==> src/rtl/bit_sample_counter.sv <==
// Oversampled bit/frame timing counter.
// Counts enabled oversample ticks within a bit period and bit periods within a
// frame, and emits registered strobes at mid-bit, end of bit and end of frame.
module bit_sample_counter #(
  parameter int SAMPLE_W        = 4,
  parameter int SAMPLES_PER_BIT = 16,
  parameter int MID_SAMPLE      = 8,
  parameter int BIT_W           = 4,
  parameter int BITS_PER_FRAME  = 10
) (
  input  logic                clk,
  input  logic                rst,
  input  logic                enable,
  input  logic                start,
  input  logic                abort,
  output logic [SAMPLE_W-1:0] sample_cnt,
  output logic [BIT_W-1:0]    bit_cnt,
  output logic                busy,
  output logic                mid_strobe,
  output logic                bit_done,
  output logic                frame_done
);

  typedef enum logic {
    IDLE = 1'b0,
    RUN  = 1'b1
  } state_t;

  localparam logic [SAMPLE_W-1:0] SAMP_LAST = SAMPLE_W'(SAMPLES_PER_BIT - 1);
  localparam logic [SAMPLE_W-1:0] SAMP_MID  = SAMPLE_W'(MID_SAMPLE);
  localparam logic [SAMPLE_W-1:0] SAMP_ONE  = SAMPLE_W'(1);
  localparam logic [BIT_W-1:0]    BIT_LAST  = BIT_W'(BITS_PER_FRAME - 1);
  localparam logic [BIT_W-1:0]    BIT_ONE   = BIT_W'(1);
  // Mid strobe also fires when the sample count lands on 0 (RUN entry or bit wrap).
  localparam logic                MID_AT_ZERO = (MID_SAMPLE == 0);

  state_t              state_q, state_d;
  logic [SAMPLE_W-1:0] sample_d;
  logic [BIT_W-1:0]    bit_d;
  logic                mid_d, bit_done_d, frame_done_d;

  assign busy = (state_q == RUN);

  // Next-state, next-count and next-strobe decode.
  always_comb begin
    state_d      = state_q;
    sample_d     = sample_cnt;
    bit_d        = bit_cnt;
    mid_d        = 1'b0;
    bit_done_d   = 1'b0;
    frame_done_d = 1'b0;
    case (state_q)
      IDLE: begin
        sample_d = '0;
        bit_d    = '0;
        if (start && !abort) begin
          state_d = RUN;
          mid_d   = MID_AT_ZERO;
        end
      end
      RUN: begin
        if (abort) begin
          // Abort outranks enable and start; no completion strobes.
          state_d  = IDLE;
          sample_d = '0;
          bit_d    = '0;
        end else if (enable) begin
          if (sample_cnt == SAMP_LAST) begin
            sample_d   = '0;
            bit_done_d = 1'b1;
            if (bit_cnt == BIT_LAST) begin
              state_d      = IDLE;
              bit_d        = '0;
              frame_done_d = 1'b1;
            end else begin
              bit_d = bit_cnt + BIT_ONE;
              mid_d = MID_AT_ZERO;
            end
          end else begin
            sample_d = sample_cnt + SAMP_ONE;
            mid_d    = ((sample_cnt + SAMP_ONE) == SAMP_MID);
          end
        end
      end
      default: begin
        state_d  = IDLE;
        sample_d = '0;
        bit_d    = '0;
      end
    endcase
  end

  // State, counter and strobe registers; reset forces everything idle.
  always_ff @(posedge clk) begin
    if (rst) begin
      state_q    <= IDLE;
      sample_cnt <= '0;
      bit_cnt    <= '0;
      mid_strobe <= 1'b0;
      bit_done   <= 1'b0;
      frame_done <= 1'b0;
    end else begin
      state_q    <= state_d;
      sample_cnt <= sample_d;
      bit_cnt    <= bit_d;
      mid_strobe <= mid_d;
      bit_done   <= bit_done_d;
      frame_done <= frame_done_d;
    end
  end

endmodule

==> config.mk <==
export PLATFORM = asap7
export DESIGN_NAME = bit_sample_counter
export DESIGN_NICKNAME = d
export VERILOG_FILES = /design/src/rtl/bit_sample_counter.sv
export SDC_FILE = /design/constraint.sdc
export NUM_CORES = 1
export LEC_CHECK = 0
export BUFFER_PORTS_ARGS = -buffer_cell BUFx2_ASAP7_75t_R
export CAP_MARGIN = 20
export CORE_MARGIN = 1
export CORE_UTILIZATION = 30
export CORNER = TC
export CTS_CLUSTER_SIZE = 25
export DETAILED_ROUTE_END_ITERATION = 16
export SYNTH_ARGS = -nofsm -noshare
export SYNTH_HDL_FRONTEND = slang
export SYNTH_SLANG_ARGS = --single-unit
==> constraint.sdc <==
# times in ps, capacitances in fF
create_clock -name clk -period 410 [get_ports clk]
set_input_delay 0 -clock clk [delete_from_list [all_inputs] [get_ports clk]]
set_output_delay 0 -clock clk [all_outputs]
set_load 5 [all_outputs]
==> results.ini, run 1 <==
[outcome]
status=completed

[power]
share_comb_of_total_power_pct=5.5
power_switching_mw=0.01446
power_density_nw_per_um2=5799
power.share.switching_pct=23.07
vdd_ir_drop_max_mv=1.766
post-layout-total-power_mw=0.06266
internal-power_mw=0.04819
p_leak_nw=9.425
clock_power_share_pct=38.9
p_seq_share_pct=55.6

[clock_network]
tritoncts.num_buffers=3
clock-root-buffer=BUFx2
postCtsResizedCells=0
cts_max_path_buffers=2
path_clk_slew_ps=24
htree_levels=1
total_setup_buffers_inserted_after_cts=0
worstSkewPairLatency_ps=42
cts.sinks=12
cts_tree=done

[final_layout]
final-instance-count-excl-fill=126
fillers=127
post-route-util_pct=43.79
layout.area.seq_um2=3.499
layout-drive-gt1-share_pct=37.78
design_area_um2=10.80
num-nets-final=96
area_grow_syn2layout_pct=36.97
multi_input_comb_area_um2=3.689
antennaDiodeCount=0

[job]
timing.max_cap.violations=0

[timing]
fin_crit_period_ps=239.9
finalHoldViolCount=0
maxSlewViolCount=0
layout_setup_ws_ps=170.1
final_min_period_over_clock_period_pct=58.52
maxClockFrequency_mhz=4168
tightest_slew_ps=52.52
min_hold_slack_ps=3.425
rsz_0062_raised_after_global_routing=false
totalNegativeSetupSlack_ps=0
setup_violations=0
worst_slew_margin_rel_pct=83.59
clock_skew_ps=2.391

[detailed_routing]
vias=646
detail_route.first_pass.iterations=2
route.antenna.remaining_nets=0
drc_errors_left=0
route.final.wire_length_um=151
drt_first_iter_violations=1
drt-vias-per-instance=5.127
wire_per_inst_um=1.198

[worst_setup_path]
critical_path_class=flop to flop
required_ps=442
crit_fanout=5
timing.critical_path.to_type=flop
cp.arrival_ps=271
worstSetupStartpointType=flop

[place]
port-buffer-count=16
globalplace.congestion=0.4717
placed_area_um2=10.10
cell_total_after_placement=117
place_worst_setup_slack_ps=186.1
dp_hpwl_um=116.6

[synth]
synth.cell_area_um2=7.888
synth-seq-area-share_pct=44.36
library_cell_occupying_the_most_area_in_the_post_synthesis_netlist=DFFHQNx1
library_cell_with_the_highest_instance_count_after_synthesis=INVx1
ys_async_sr_fraction_pct=0
syn-mean-instance-area_um2=0.1214
yosysWarningCount=1
postSynthRegisterBits=12
ys.flop_type=DFFHQNx1
synth.top_cell.area_share_pct=44.36
distinct_cell_type_count_after_synthesis=18
top_area_cells_in_the_synthesized_netlist=DFFHQNx1 (44%), INVx1 (8.9%), AND3x1 (5.5%)
postSynthCellCount=65
synth.net_count=70
ys_top_cells_by_count=INVx1 (16), DFFHQNx1 (12), AND3x1 (5)

[global_route]
grt_pass1_wl_um=258
grt.overflow.total=0
maximum_number_of_pins_on_one_net_before_global_route_repair=9
grt_pass1_vias=628
grt.total_usage_pct=4.016

[floorplanning]
num_rows=18
floorplan.core_area_um2=24.67
die_h_um=7.127
design.portCount=17
initial_core_util_pct=31.98
design.die.area_um2=50.79
chipWidth_um=7.127

[hold_path]
worst_hold_path_type=input pin to flop

[flip-flops by register name (all words and copies together), names as in the netlist]
name        flops
bit_done        1
busy            1
sample_cnt      4
frame_done      1
bit_cnt         4
mid_strobe      1
[power groups by stage]
stage | combinational [mW] | sequential [mW] | clock [mW]
5_1_grt | 0.00360 | 0.0348 | 0.0259
6_report | 0.00345 | 0.0348 | 0.0244
2_1_floorplan | 0.00140 | 0.0363 | 0
4_1_cts | 0.00346 | 0.0348 | 0.0247
3_3_place_gp | 0.00280 | 0.0363 | 0
3_5_place_dp | 0.00281 | 0.0363 | 0
[worst max-delay path: stages (launching register included)]
cell,delay (ps)
DFFHQNx1,67
OR2x2,33
OR4x1,51
OR5x1,50
BUFx2,21
INVx1,7
[routing by layer]
metal | routed length [µm] | track usage (%) | up-vias | share of wire [%]
M7 | 0 | 0 | - | 0
M6 | 0 | 0 | 0 | 0
M5 | 4 | 1.109 | 0 | 2.6
M4 | 16 | 2.922 | 9 | 11
M3 | 66 | 7.296 | 38 | 44
M2 | 64 | 8.420 | 327 | 42
M1 | - | - | 272 | -
[repair_timing]
item                       CTS  global route
hold buffers                 5             0
setup endpoints to repair    0             0
hold endpoints to repair     6             0
[logic make-up after synthesis]
| family | after synthesis | synth area share, % |
|---|---|---|
| and+or+nand+nor | 29 | 34.57 |
| buffers and inverters | 16 | 8.872 |
| xor gates and xnor gates | 1 | 2.033 |
| AOI/OAI and AO/OA | 7 | 10.17 |
| DFF | 12 | 44.36 |
[final cells by class]
class                           count  share of cell area [%]
Sequential cell                    12                   32.39
Multi-Input combinational cell     37                   34.14
Clock buffer                        4                   3.104
Inverter                           16                   6.478
Tap cell                           36                   9.717
Timing Repair Buffer               21                   14.17
[path summary, 6_finish.rpt]
kind | start | endpoint | slack [ps] | cells after the start
worst max-delay path | sample_cnt[2]$_SDFFE_PP0P_ | frame_done$_SDFF_PP0_ | 170 | 5
worst min-delay path | rst | sample_cnt[0]$_SDFFE_PP0P_ | 3 | 4
worst max register to register | sample_cnt[2]$_SDFFE_PP0P_ | frame_done$_SDFF_PP0_ | 170 | 5
worst min register to register | sample_cnt[2]$_SDFFE_PP0P_ | sample_cnt[2]$_SDFFE_PP0P_ | 74 | 2
[placed cells by master, fill, tap and decap left out]
| cell type | count |
|---|---|
| OR4x1 | 4 |
| NAND2x1 | 4 |
| AND5x1 | 1 |
| DFFHQNx1 | 12 |
| AND2x2 | 2 |
| BUFx2 | 24 |
| XNOR2x2 | 1 |
| OR3x1 | 4 |
| AO21x1 | 1 |
| OA21x2 | 1 |
| OR5x1 | 2 |
| AND3x1 | 5 |
| INVx1 | 16 |
| AND4x1 | 3 |
| BUFx4f | 1 |
| OAI21x1 | 2 |
| OA33x2 | 1 |
| NOR2x1 | 2 |
| OR2x2 | 2 |
| OA211x2 | 2 |
Power figures use the tool's default switching activity.
==> run 2, diff against run 1 <==
Clock period 410 ps to 210 ps, I/O delays scaled along.
==> run 2 against run 1 <==
Net effect:
- non-clock buffer count grew 11
- via count grew 8.2%
- combinational power grew 99%
- clock skew grew 0.43 ps
- total power grew 95%
- design area grew 10%
- flip-flop and latch count is the same
- routed wire length grew 14%
- hold slack lost 1.2 ps
- critical endpoint is now busy$_SDFF_PP0_
- largest power group unchanged
==> results.ini, run 2 (same netlist as run 1, synthesis figures left out) <==
[final_layout]
mostFrequentLayoutCell=BUFx2  ; unchanged
layout_common_cells=BUFx2 (23), INVx1 (12), DFFHQNx1 (12)  ; was BUFx2 (24), INVx1 (16), DFFHQNx1 (12)
layout.area.seq_um2=3.499  ; unchanged
antennaDiodeCount=0  ; unchanged
area_grow_syn2layout_pct=50.83  ; was 36.97%
design_area_um2=11.90  ; was 10.80 µm²
reg.largest.list=bit_cnt (4), sample_cnt (4)  ; unchanged
layout-drive-gt1-share_pct=48.51  ; was 37.78%
fillers=153  ; was 127
num-nets-final=107  ; was 96
multi_input_comb_area_um2=3.689  ; unchanged
post-route-util_pct=48.23  ; was 43.79%

[timing]
setup_violations=0  ; unchanged
maxClockFrequency_mhz=4767  ; was 4168 MHz
totalNegativeSetupSlack_ps=0  ; unchanged
final_min_period_over_clock_period_pct=99.90  ; was 58.52%
clock_skew_ps=2.819  ; was 2.391 ps
worst_slew_margin_rel_pct=81.51  ; was 83.59%
fin_crit_period_ps=209.8  ; was 239.9 ps
rsz_0062_raised_after_global_routing=true  ; was false
finalHoldViolCount=0  ; unchanged
maxSlewViolCount=0  ; unchanged
tightest_slew_ps=59.18  ; was 52.52 ps

[place]
dp_hpwl_um=129.3  ; was 116.6 µm
port-buffer-count=16  ; unchanged
placed_area_um2=11.10  ; was 10.10 µm²
globalplace.congestion=0.5010  ; was 0.4717

[power]
power_switching_mw=0.02810  ; was 0.01446 mW
share_comb_of_total_power_pct=5.6  ; was 5.5%
clock_power_share_pct=38.8  ; was 38.9%
p_leak_nw=12.16  ; was 9.425 nW
internal-power_mw=0.09419  ; was 0.04819 mW
p_seq_share_pct=55.6  ; about the same
power.share.switching_pct=22.97  ; was 23.07%
vdd_ir_drop_max_mv=3.801  ; was 1.766 mV
power_density_nw_per_um2=10280  ; was 5799 nW/µm²

[hold_path]
worst_hold_path_type=input pin to flop  ; unchanged

[clock_network]
cts_tree=done  ; unchanged
cts_max_path_buffers=2  ; unchanged
tritoncts.num_buffers=3  ; unchanged
htree_levels=1  ; unchanged
worstSkewPairLatency_ps=42  ; about the same
cts.sinks=12  ; unchanged
path_clk_slew_ps=25  ; was 24 ps
clock-root-buffer=BUFx2  ; unchanged

[detailed_routing]
route.final.wire_length_um=172  ; was 151 µm
detail_route.first_pass.iterations=1  ; was 2
wire_per_inst_um=1.255  ; was 1.198 µm
vias=699  ; was 646
route.antenna.remaining_nets=0  ; unchanged
drc_errors_left=0  ; unchanged
drt-vias-per-instance=5.102  ; was 5.127
drt_first_iter_violations=0  ; was 1

[floorplanning]
floorplan.core_area_um2=24.67  ; unchanged
num_rows=18  ; unchanged
design.die.area_um2=50.79  ; unchanged
chipWidth_um=7.127  ; unchanged
die_h_um=7.127  ; unchanged
design.portCount=17  ; unchanged
initial_core_util_pct=31.98  ; unchanged

[global_route]
grt.overflow.total=0  ; unchanged
grt_pass1_vias=671  ; was 628
maximum_number_of_pins_on_one_net_before_global_route_repair=9  ; unchanged
grt_pass1_wl_um=282  ; was 258 µm
grt.total_usage_pct=4.436  ; was 4.016%

[worst_setup_path]
timing.critical_path.to_type=flop  ; unchanged
critical_path_class=flop to flop  ; unchanged
required_ps=248  ; was 442 ps
crit_fanout=5  ; unchanged
worstSetupStartpointType=flop  ; unchanged
cp.arrival_ps=248  ; was 271 ps

[outcome]
status=completed  ; unchanged

[job]
timing.max_cap.violations=0  ; unchanged

-- run 2: critical path, cell delays in order, from the launching register on --
cell	delay [ps]
DFFHQNx1	57
OR2x2	30
OR4x1	52
OR3x1	33
OA211x2	35
-- run 2: path summary, 6_finish.rpt --
path / depth (start not counted) / to / slack [ps] / from
hold / removal: 4 / frame_done$_SDFF_PP0_ / 2 / rst
setup reg to reg: 4 / busy$_SDFF_PP0_ / 0.2 / sample_cnt[2]$_SDFFE_PP0P_
setup / recovery: 4 / busy$_SDFF_PP0_ / 0.2 / sample_cnt[2]$_SDFFE_PP0P_
hold reg to reg: 2 / bit_cnt[3]$_SDFFE_PP0P_ / 75 / bit_cnt[3]$_SDFFE_PP0P_
-- run 2: per-stage QoR --
step,hold slack (ps),cells,setup slack [ps],total power [mW]
4_1_cts,0.09927,135,2.834,0.1227
3_5_place_dp,33.95,127,5.208,0.07653
2_1_floorplan,9.595,65,-4.276,0.07361
6_report,2.250,137,0.2202,0.1223
3_3_place_gp,34.19,127,5.861,0.07650
5_1_grt,2.424,137,-2.011,0.1251
-- run 2: repair_timing --
action                     in CTS  in global routing
hold endpoints to repair        6                  0
gates resized for setup         0                  0
setup endpoints to repair       0                  2
hold buffers                    4                  0
setup buffers                   0                  2
-- run 2: per-layer routing --
| metal | part of all wire, % | track usage, % | routed length (µm) | up-vias |
|---|---|---|---|---|
| M1 | - | - | - | 295 |
| M2 | 43 | 9.836 | 74 | 366 |
| M3 | 44 | 7.736 | 75 | 29 |
| M4 | 7.6 | 2.087 | 13 | 9 |
| M5 | 4.7 | 2.218 | 8 | 0 |
| M6 | 0 | 0 | 0 | 0 |
| M7 | 0 | 0 | 0 | - |
-- run 2: power groups by stage --
stage          logic [mW]  registers (mW)  clock network [mW]
6_report          0.00686          0.0680              0.0474
5_1_grt           0.00714          0.0680              0.0499
4_1_cts           0.00686          0.0680              0.0478
3_5_place_dp      0.00560          0.0709                   0
3_3_place_gp      0.00556          0.0709                   0
2_1_floorplan     0.00274          0.0709                   0
-- run 2: cell type report --
class | count | share of cell area [%]
multi-input cells | 37 | 31.00
repair buffers | 32 | 21.57
clock buffers | 4 | 2.819
inverters | 16 | 6.373
well taps | 36 | 8.824
flip-flops and latches | 12 | 29.41
